File: config.mk
export PLATFORM = asap7
export DESIGN_NAME = dmem_arbiter
export DESIGN_NICKNAME = d
export VERILOG_FILES = /design/src/rtl/dmem_arbiter_pkg.sv /design/src/rtl/dmem_arbiter_rr_pick.sv /design/src/rtl/dmem_arbiter.sv
export SDC_FILE = /design/constraint.sdc
export NUM_CORES = 1
export LEC_CHECK = 0
export ABC_AREA = 1
export ABC_CLOCK_PERIOD_IN_PS = 1080
export BUFFER_PORTS_ARGS = -buffer_cell BUFx4_ASAP7_75t_R
export CORE_MARGIN = 3
export CORE_UTILIZATION = 50
export CORNER = WC
export CTS_BUF_LIST = BUFx8_ASAP7_75t_R
export DETAILED_ROUTE_END_ITERATION = 6
export GPL_TIMING_DRIVEN = 1
export PLACE_DENSITY = 0.95
export SYNTH_ARGS = -nofsm -noshare
export SYNTH_HDL_FRONTEND = slang
export SYNTH_SLANG_ARGS = --single-unit
File: constraint.sdc
# times in ps, capacitances in fF
create_clock -name clk -period 1080 [get_ports clk]
set_clock_uncertainty 15 [all_clocks]
set_input_delay 108 -clock clk [delete_from_list [all_inputs] [get_ports clk]]
set_output_delay 108 -clock clk [all_outputs]
set_load 1 [all_outputs]
File: src/rtl/dmem_arbiter_pkg.sv
// Shared definitions for the two-requester data-memory arbiter.
package dmem_arbiter_pkg;

  localparam int MEM_WORDS_DEF = 128;

  typedef enum logic [1:0] {
    IDLE  = 2'd0,
    LOCK0 = 2'd1,
    LOCK1 = 2'd2
  } arb_state_t;

endpackage

File: src/rtl/dmem_arbiter_rr_pick.sv
// Two-way round-robin pick: ptr=1 favours requester 1 when both request.
module rr_pick (
  input  logic [1:0] req,
  input  logic       ptr,
  output logic [1:0] gnt
);

  always_comb begin
    gnt = 2'b00;
    if (req[0] && (!req[1] || !ptr)) gnt = 2'b01;
    else if (req[1])                 gnt = 2'b10;
  end

endmodule

File: src/rtl/dmem_arbiter.sv
// Data-memory arbiter: round-robin between core and loader, with lock for
// read-modify-write and one-cycle registered read responses.
module dmem_arbiter
  import dmem_arbiter_pkg::*;
#(
  parameter int DATA_W    = 32,
  parameter int MEM_WORDS = MEM_WORDS_DEF
) (
  input  logic              clk,
  input  logic              rst,
  input  logic              m0_req,
  input  logic              m1_req,
  input  logic              m0_we,
  input  logic              m1_we,
  input  logic              m0_lock,
  input  logic              m1_lock,
  input  logic [DATA_W-1:0] m0_addr,
  input  logic [DATA_W-1:0] m1_addr,
  input  logic [DATA_W-1:0] m0_wdata,
  input  logic [DATA_W-1:0] m1_wdata,
  output logic              m0_gnt,
  output logic              m1_gnt,
  output logic              m0_rvalid,
  output logic              m1_rvalid,
  output logic [DATA_W-1:0] m0_rdata,
  output logic [DATA_W-1:0] m1_rdata,
  output logic              m0_err,
  output logic              m1_err,
  output logic [DATA_W-1:0] mem_addr,
  output logic [DATA_W-1:0] mem_wdata,
  output logic              mem_read,
  output logic              mem_write,
  input  logic [DATA_W-1:0] mem_rdata
);

  localparam logic [DATA_W-1:0] LIMIT = DATA_W'(MEM_WORDS);

  arb_state_t                   state;
  logic                         ptr;
  logic [1:0]                   req, we, lock, oor, req_eff, pick, gnt, rsp;
  logic [1:0][DATA_W-1:0]       addr, wdata, rdata_q;
  logic [1:0]                   rvalid_q, err_q;
  logic                         sel, any;

  assign req   = {m1_req, m0_req};
  assign we    = {m1_we, m0_we};
  assign lock  = {m1_lock, m0_lock};
  assign addr  = {m1_addr, m0_addr};
  assign wdata = {m1_wdata, m0_wdata};

  always_comb begin
    for (int n = 0; n < 2; n++) oor[n] = (addr[n] >> 2) >= LIMIT;
  end

  // A lock hides the other requester from the pick entirely.
  always_comb begin
    req_eff = req;
    case (state)
      LOCK0:   req_eff = {1'b0, req[0]};
      LOCK1:   req_eff = {req[1], 1'b0};
      default: req_eff = req;
    endcase
  end

  rr_pick u_pick (
    .req (req_eff),
    .ptr (ptr),
    .gnt (pick)
  );

  assign gnt    = rst ? pick : 2'b00;
  assign sel    = gnt[1];
  assign any    = |gnt;
  assign m0_gnt = gnt[0];
  assign m1_gnt = gnt[1];
  // Reads and out-of-range accesses return a response next cycle.
  assign rsp    = gnt & (~we | oor);

  always_comb begin
    mem_addr  = '0;
    mem_wdata = '0;
    mem_read  = 1'b0;
    mem_write = 1'b0;
    if (any) begin
      mem_addr  = addr[sel];
      mem_wdata = wdata[sel];
      mem_read  = ~oor[sel] & ~we[sel];
      mem_write = ~oor[sel] &  we[sel];
    end
  end

  always_ff @(posedge clk) begin
    if (!rst) begin
      state    <= IDLE;
      ptr      <= 1'b0;
      rvalid_q <= '0;
      err_q    <= '0;
      rdata_q  <= '0;
    end else begin
      if (any) ptr <= gnt[0];
      case (state)
        IDLE: begin
          if (gnt[0] && lock[0])      state <= LOCK0;
          else if (gnt[1] && lock[1]) state <= LOCK1;
        end
        LOCK0:   if (!req[0] || (gnt[0] && !lock[0])) state <= IDLE;
        LOCK1:   if (!req[1] || (gnt[1] && !lock[1])) state <= IDLE;
        default: state <= IDLE;
      endcase
      rvalid_q <= rsp;
      err_q    <= gnt & oor;
      for (int n = 0; n < 2; n++)
        if (rsp[n]) rdata_q[n] <= oor[n] ? '0 : mem_rdata;
    end
  end

  // A reset cycle swallows any response still in flight.
  assign m0_rvalid = rvalid_q[0] & rst;
  assign m1_rvalid = rvalid_q[1] & rst;
  assign m0_err    = err_q[0] & rst;
  assign m1_err    = err_q[1] & rst;
  assign m0_rdata  = rdata_q[0];
  assign m1_rdata  = rdata_q[1];

endmodule

==> impl_metrics.py, run 1 <==
metrics = {
    "logic_synthesis": {
        "ys_ff_latch": 71,
        "synth_area_leaders": "DFFHQNx1 (27%), NAND3x1 (27%), AOI21x1 (11%)",
        "synth_xor_area_share_pct": 0,
        "synth_compound_area_share_pct": 25.8,
        "synthCells": 605,
        "synth_comb_area_leader": "simple AND/OR/NAND/NOR gates",
        "yosysSeqAreaShare_pct": 27.0,
        "yosysTopAreaCell": "DFFHQNx1",
        "synth.net_count": 773,
        "syn-mean-instance-area_um2": 0.127,
        "ys_types": 22,
        "synthAdderAreaFrac_pct": 0,
        "synthSimpleGateAreaFrac_pct": 34.6,
        "synth_warnings": 1,
        "syn_area_um2": 76.6,
        "yosysTopAreaCellShare_pct": 27.0,
    },
    "die": {
        "initial_utilization_pct": 52.4,
        "die_w_um": 18.4,
        "pin_count": 304,
        "dieArea_um2": 338,
        "chipHeight_um": 18.4,
        "coreArea_um2": 146,
        "rows": 44,
    },
    "outcome": {
        "status": "complete, no violations",
    },
    "cts": {
        "cts_sinks": 71,
        "clock_path_buffers": 2,
        "cts-root-buf": "BUFx8",
        "post_cts_resized": 0,
        "tritoncts": "built",
        "cts_hold_buf": 0,
        "numCtsBuffers": 9,
        "clkLatencyLatePin_ps": 74,
        "clk_pin_slew_worst_paths_ps": 23,
        "h-tree-depth": 3,
        "postCtsSetupBuffers": 0,
    },
    "critical_path": {
        "endpoint_kind": "primary output",
        "worstPathArrival_ps": 720,
        "cp-start-kind": "flop",
        "critPathMaxFanout": 69,
        "critPathKind": "reg -> out",
        "required_ps": 957,
    },
    "timing": {
        "tightest_slew_ps": 280,
        "whs_ps": 65.2,
        "hold_viol": 0,
        "fin_crit_sh_pct": 78.1,
        "maxSlewViolCount": 0,
        "rsz0062_at_grt": "false",
        "fmax_mhz": 1190,
        "finalSetupViolCount": 0,
        "max_slew_margin_pct": 12.4,
        "final.min_clock_period_ps": 843,
        "fin_tns_setup_ps": 0,
    },
    "worst_hold_path": {
        "hold_path_class": "in -> reg",
    },
    "global_routing": {
        "grt_pass1_wl_um": 3970,
        "overflow": 0,
        "busiest_layer": "M3",
        "gr-usage-m3_pct": 16.3,
        "grt_pass1_vias": 6370,
        "use_m2_pct": 14.8,
        "use_m4_pct": 8.75,
        "grt.total_usage_pct": 9.59,
        "grt_max_degree": 70,
    },
    "layout": {
        "drive_gt1_share_pct": 44.4,
        "fin_util_pct": 73.2,
        "design_area_um2": 107,
        "insertedDiodeCount": 0,
        "area_growth_pct": 39.7,
        "layout.nets": 1021,
    },
    "drt": {
        "drt_iter0_markers": 231,
        "vias": 6599,
        "wl_per_cell_um": 2.93,
        "vias_per_cell": 6.99,
        "antenna_left": 0,
        "first_pass_iters": 4,
        "postRouteWirelength_um": 2770,
        "route.detailed.drc": 0,
    },
    "placed_design": {
        "io_buffers": 303,
        "gp_congestion": 0.579,
        "dpl.hpwl_um": 2350,
        "post_dp_cell_area_um2": 105,
    },
    "power_and_ir_drop": {
        "cellPowerDensity_nw_per_um2": 1660,
        "total_power_mw": 0.178,
        "peakVddDrop_uv": 710,
        "p_leak_nw": 1520,
    },
    "flow_run": {
        "drv_cap": 0,
    },
}
-- critical path: stages, from the launching register on --
cell	delay [ps]
DFFHQNx1	95
INVx2	32
AOI21x1	114
NAND2x1	49
NAND2x2	75
INVx3	110
AOI21x1	55
NOR3x1	48
BUFx4	52
-- Yosys cell counts (all sizes together) --
cell type  instances
AOI21             69
DFFHQN            71
AND4               1
NAND2             19
AND3               3
NOR2              33
AO32              22
INV               82
NAND3            128
OAI21              7
BUF               75
OA21              45
AO21              43
NOR3               3
OR3                4
-- cells in the final DEF, fill, tap and decap left out, drive strengths merged --
cell,count
BUF,321
NAND3,128
INV,87
DFFHQN,71
AOI21,69
OA21,45
AO21,43
NOR2,33
AO32,22
NAND2,19
OAI21,7
OR3,4
AND3,3
NOR3,3
AND4,1
-- where the power goes --
group          switching (mW)  leakage (nW)  internal, mW  total (mW)
Combinational          0.0303          1310        0.0351      0.0667
Clock                  0.0231          36.8        0.0240      0.0471
Sequential           0.000779           179        0.0628      0.0637
-- worst paths after layout --
path                     start      endpoint  slack, ps  cells after the start
setup / recovery      state[1]      mem_read        237                      8
hold / removal             rst      state[0]         65                      2
setup reg to reg      state[1]  m1_rdata[26]        312                      9
hold reg to reg   m0_rdata[13]  m0_rdata[13]         93                      3
-- cell families (layout without fill, tap and decap cells) --
kind of cell	Yosys count	in the layout
AOI/OAI and AO/OA	186	186
buffers and inverters	157	408
DFF	71	71
and+or+nand+nor	191	191
-- state kept, by name, summed over array words and instances (netlist names) --
signal    count
ptr           1
state         2
rvalid_q      2
m0_rdata     32
m1_rdata     32
err_q         2
-- through the flow --
step	setup WS, ps	std cells
after global routing	197	944
after CTS	240	944
after floorplan	540	605
after detailed placement	296	930
after global placement	296	930
final	237	944
-- layout make-up --
| type | instances | area [um2] |
|---|---|---|
| Inverter | 82 | 3.73 |
| Timing Repair Buffer | 312 | 31.7 |
| Multi-Input combinational cell | 377 | 46.3 |
| Clock inverter | 5 | 0.437 |
| Fill cell | 723 | 39.2 |
| Sequential cell | 71 | 20.7 |
| Clock buffer | 9 | 1.57 |
| Tap cell | 88 | 2.57 |
-- routing by layer --
metal,vias up,share of wire (%),routed length (um)
M7,-,0,0
M6,0,0,0
M5,0,15,425
M4,237,19,513
M3,576,40,1100
M2,3261,26,724
M1,2525,-,-
No activity file was read; power rests on OpenSTA's default activity.
==> run 2: changes to the inputs <==
ABC_CLOCK_PERIOD_IN_PS = 720   (was 1080)
CORE_UTILIZATION = 44   (was 50)
PLACE_DENSITY = 0.92   (was 0.95)
clock period = 720 ps   (was 1080 ps; I/O delays follow)
==> run 2 against run 1 <==
Compared with the run above:
- utilization down 8.4 points
- register-to-register slack worse by 220 ps
- clock power rose by 57%
- sequential power grew 50%
- non-clock buffer count rose by 3
- total power is 51% higher
- clock-buffer cell count stayed put
- routed wire length rose by 0.58%
- sequential share of layout area down 0.15 points
- flip-flop and latch count unchanged
- largest cell class unchanged
- design area increased by 0.80%
- highest routed layer unchanged
- via count shrank 1.1%
==> impl_metrics.py, run 2 (synthesized netlist as in run 1, its figures left out) <==
metrics = {
    "power_and_ir_drop": {
        "total_power_mw": 0.269,
        "cellPowerDensity_nw_per_um2": 2490,
        "peakVddDrop_uv": 917,
        "p_leak_nw": 1530,
    },
    "timing": {
        "max_slew_margin_pct": 20.1,
        "hold_viol": 0,
        "fin_crit_sh_pct": 96.2,
        "finalSetupViolCount": 0,
        "maxSlewViolCount": 0,
        "fmax_mhz": 1440,
        "tightest_slew_ps": 256,
        "fin_tns_setup_ps": 0,
        "rsz0062_at_grt": "true",
        "final.min_clock_period_ps": 693,
    },
    "drt": {
        "wl_per_cell_um": 2.91,
        "vias_per_cell": 6.83,
        "vias": 6524,
        "drt_iter0_markers": 185,
        "antenna_left": 0,
        "route.detailed.drc": 0,
        "first_pass_iters": 4,
        "postRouteWirelength_um": 2780,
    },
    "flow_run": {
        "drv_cap": 0,
    },
    "global_routing": {
        "grt.total_usage_pct": 8.77,
        "grt_pass1_wl_um": 3910,
        "overflow": 0,
        "grt_pass1_vias": 6416,
        "grt_max_degree": 70,
    },
    "die": {
        "coreArea_um2": 167,
        "die_w_um": 19.2,
        "chipHeight_um": 19.2,
        "initial_utilization_pct": 46.0,
        "rows": 47,
        "dieArea_um2": 369,
        "pin_count": 304,
    },
    "layout": {
        "final_common_cell": "BUFx4",
        "drive_gt1_share_pct": 44.7,
        "insertedDiodeCount": 0,
        "layout.nets": 1024,
        "area_growth_pct": 40.8,
        "fill_cells": 833,
        "final_cell_mix": "BUFx4 (303), NAND3x1 (128), INVx1 (77)",
    },
    "cts": {
        "clk_pin_slew_worst_paths_ps": 24,
        "clkLatencyLatePin_ps": 76,
        "numCtsBuffers": 9,
        "h-tree-depth": 3,
        "clock_path_buffers": 2,
        "cts-root-buf": "BUFx8",
        "tritoncts": "built",
        "cts_sinks": 71,
    },
    "critical_path": {
        "worstSetupEndpoint": "mem_addr[1]",
        "worstSetupStartpoint": "state[1]",
        "worstPathCellList": "INVx2 -> AOI21x1 -> NAND2x1 -> NAND2x2 -> BUFx2 -> OA21x2 -> BUFx4",
        "worstRegToRegCells": 8,
        "slowest_delay_ps": 112,
        "r2r_end": "m0_rdata[14]",
        "critPathKind": "reg -> out",
        "endpoint_kind": "primary output",
        "cp_slowest_cell": "BUFx2",
        "required_ps": 633,
        "critPathMaxFanout": 27,
        "cp-start-kind": "flop",
        "r2r-start": "state[1]",
        "worstPathArrival_ps": 606,
        "r2r_slack_ps": 91,
    },
    "outcome": {
        "status": "complete, no violations",
    },
    "placed_design": {
        "io_buffers": 303,
        "dpl.hpwl_um": 2330,
        "gp_congestion": 0.571,
    },
    "worst_hold_path": {
        "hold_path_class": "in -> reg",
    },
}
-- run 2: cell count changes in the layout (fill, tap and decap cells not counted), moves of 2 or more --
cell   before  now
INVx4       3    1
BUFx3       3    7
INVx2       1    3
BUFx5       2    0
-- run 2: area by class of cell --
class	instances	area (um2)	area share, %
Inverter	82	3.78	3.50
Sequential cell	71	20.7	19.2
Tap cell	94	2.74	2.54
Multi-Input combinational cell	377	46.3	42.9
Clock buffer	9	1.57	1.46
Clock inverter	7	0.773	0.716
Timing Repair Buffer	315	32.0	29.7
-- run 2: metrics by stage --
stage	instance area [um2]	hold slack [ps]	util (%)	instances	setup slack, ps
detailed placement	105	91.6	63.3	939	59.9
floorplan	76.6	60.9	-	605	218
finish	108	26.1	64.8	955	27.1
CTS	108	23.7	64.7	955	12.9
global placement	105	91.4	63.3	939	74.5
global route	108	22.2	64.8	955	-4.85
-- run 2: worst min-delay path by stage --
stage	startpoint	depth (start not counted)	slack, ps	to
3_3_place_gp	m0_rdata[9]	3	91	m0_rdata[9]
4_1_cts	rst	2	24	state[0]
2_1_floorplan	rst	2	61	state[1]
3_5_place_dp	m0_rdata[7]	3	92	m0_rdata[7]
5_1_grt	rst	2	22	state[0]
6_report	rst	2	26	state[0]
-- run 2: power breakdown --
part           total [mW]  switching [mW]  internal, mW
Clock              0.0738          0.0371        0.0367
Sequential         0.0954         0.00114        0.0941
Combinational      0.0995          0.0457        0.0525
Total               0.269          0.0839         0.183
-- run 2: routing by layer --
layer  track usage (%)  wire [um]  vias up
M1                   -          -     2533
M2                13.6        747     3248
M3                15.0       1100      508
M4                7.44        473      235
M5                8.11        464        0
M6                   0          0        0
M7                   0          0        -
-- run 2: critical path: cells and delay by family (launching register included) --
| kind | cells | cell delay [ps] |
|---|---|---|
| flops | 1 | 96 |
| buf+inv | 3 | 180 |
| compound gates | 2 | 124 |
| simple gates | 2 | 116 |
-- run 2: repair_timing --
item,in CTS,in global routing
hold buffers,0,0
pin swaps,0,0
gates resized for setup,1,3
setup endpoints to repair,3,66
setup buffers,0,0
==> run 3: changes to the inputs <==
ABC_CLOCK_PERIOD_IN_PS = 585   (was 720)
clock period = 585 ps   (was 720 ps; I/O delays follow)
==> run 3 against run 2 <==
Compared with the run above:
- highest routed layer unchanged
- die area did not move
- register-to-register slack got worse by 17 ps
- total power rose by 25%
- first-iteration DRC count grew 5.9%
- via count up 3.3%
==> impl_metrics.py, run 3 (synthesized netlist as in run 1, its figures left out) <==
metrics = {
    "timing": {
        "finalSetupViolCount": 0,
        "fmax_mhz": 1760,
        "hold_viol": 0,
        "final.min_clock_period_ps": 568,
        "max_slew_margin_pct": 27.3,
        "maxSlewViolCount": 0,
        "fin_tns_setup_ps": 0,
        "fin_crit_sh_pct": 97.1,
        "tightest_slew_ps": 233,
    },
    "die": {
        "coreArea_um2": 167,
        "chipHeight_um": 19.2,
        "die_w_um": 19.2,
        "initial_utilization_pct": 46.0,
        "pin_count": 304,
        "rows": 47,
        "dieArea_um2": 369,
    },
    "drt": {
        "first_pass_iters": 6,
        "vias_per_cell": 6.88,
        "wl_m4_um": 535,
        "wl_m3_um": 1100,
        "route.detailed.drc": 0,
        "drt_iter0_markers": 196,
        "wl_m2_um": 708,
        "postRouteWirelength_um": 2800,
        "wl_per_cell_um": 2.86,
        "vias": 6738,
        "antenna_left": 0,
    },
    "placed_design": {
        "io_buffers": 303,
        "dpl.hpwl_um": 2370,
        "post_dp_cell_area_um2": 107,
        "gp_congestion": 0.584,
    },
    "global_routing": {
        "grt.total_usage_pct": 8.87,
        "grt_pass1_vias": 6542,
        "grt_pass1_wl_um": 3960,
        "overflow": 0,
        "grt_max_degree": 49,
    },
    "cts": {
        "clk_pin_slew_worst_paths_ps": 23,
        "cts-root-buf": "BUFx8",
        "numCtsBuffers": 9,
        "cts_sinks": 71,
        "tritoncts": "built",
        "clock_path_buffers": 2,
        "h-tree-depth": 3,
        "cts_hold_buf": 0,
        "clkLatencyLatePin_ps": 75,
    },
    "power_and_ir_drop": {
        "power_switching_mw": 0.102,
        "seq_power_share_pct": 34.9,
        "peakVddDrop_uv": 1120,
        "clkPwrFrac_pct": 27.2,
        "p_leak_nw": 1580,
        "cellPowerDensity_nw_per_um2": 3060,
        "pwr-share-comb_pct": 37.9,
        "switching_share_pct": 30.4,
        "intPower_mw": 0.232,
    },
    "critical_path": {
        "worstRegToRegCells": 10,
        "critPathKind": "reg -> out",
        "worstPathArrival_ps": 494,
        "r2r_end": "m1_rdata[31]",
        "worstSetupStartpoint": "state[1]",
        "critPathMaxFanout": 14,
        "endpoint_kind": "primary output",
        "cp-start-kind": "flop",
        "r2r_slack_ps": 74,
        "required_ps": 511,
        "worstSetupEndpoint": "mem_wdata[29]",
        "r2r-start": "state[1]",
    },
    "flow_run": {
        "drv_cap": 0,
    },
    "layout": {
        "final_cell_mix": "BUFx4 (303), NAND3x1 (128), INVx1 (78)",
        "area_growth_pct": 43.3,
        "design_area_um2": 110,
        "fin_util_pct": 66.0,
        "insertedDiodeCount": 0,
        "fill_cells": 813,
        "drive_gt1_share_pct": 46.1,
        "final_common_cell": "BUFx4",
        "layout.nets": 1048,
    },
    "outcome": {
        "status": "complete, no violations",
    },
    "worst_hold_path": {
        "hold_path_class": "in -> reg",
        "min_from": "rst",
    },
}
==> run 3: changes by cell type in the layout (fill, tap and decap cells not counted) <==
cell / before / now
BUFx6f: 1 / 5
BUFx2: 3 / 22
BUFx8: 9 / 10
INVx3: 5 / 2
INVx1: 77 / 78
BUFx5: 0 / 3
CKINVDCx5p33: 1 / 0
INVx4: 1 / 4
INVx5: 0 / 1
INVx6: 2 / 1
BUFx3: 7 / 5
BUFx4f: 1 / 0
==> run 3: through the flow <==
stage | power, mW | setup WS (ps) | hold slack [ps] | std cells
finish | 0.336 | 17.2 | 14.6 | 979
floorplan | 0.192 | 96.9 | 47.4 | 605
CTS | 0.336 | 3.65 | 11.3 | 971
global placement | 0.246 | 54.8 | 91.7 | 952
detailed placement | 0.246 | 42.1 | 92.4 | 952
global route | 0.346 | -0.159 | 9.53 | 979
==> run 3: how the worst min path moves through the flow <==
stage / end / slack (ps) / cells after the start
global route: state[0] / 10 / 2
finish: state[0] / 15 / 2
floorplan: state[1] / 47 / 2
CTS: state[0] / 11 / 2
global placement: m0_rdata[11] / 92 / 3
detailed placement: m0_rdata[11] / 92 / 3
==> run 3: power by group through the flow <==
stage               sequential [mW]  combinational, mW  clock [mW]
finish                        0.117              0.127      0.0913
global route                  0.117              0.133      0.0966
CTS                           0.117              0.126      0.0922
detailed placement            0.121              0.125           0
global placement              0.121              0.124           0
floorplan                     0.121             0.0703           0
==> run 3: cell type report <==
cell class              instances  area (um2)  share of cell area, %
flip-flops and latches         71        20.7                   18.9
repair inverters                1      0.0875                 0.0796
inverters                      82        3.78                   3.44
repair buffers                338        34.0                   31.0
clock inverters                 6       0.437                  0.398
well taps                      94        2.74                   2.50
clock buffers                  10        1.75                   1.59
multi-input cells             377        46.3                   42.1
==> run 3: layer usage <==
metal,part of all wire [%],GRT usage (%)
M2,25,13.7
M3,39,14.8
M4,19,8.24
M5,16,8.01
M6,0,0
M7,0,0
==> run 3: critical path: stages, from the launching register on <==
cell      delay (ps)
DFFHQNx1          86
INVx2             29
OAI21x1           36
NOR2x1            33
NAND2x2           49
INVx6             30
BUFx6f            42
AO21x1            38
OA21x2            28
BUFx4             41
==> run 3: repair_timing <==
| item | in CTS | in global routing |
|---|---|---|
| cloned | 1 | 0 |
| gates resized for setup | 6 | 2 |
| setup buffers | 2 | 8 |
| pin swaps | 1 | 2 |
| endpoints found under the setup margin | 65 | 65 |
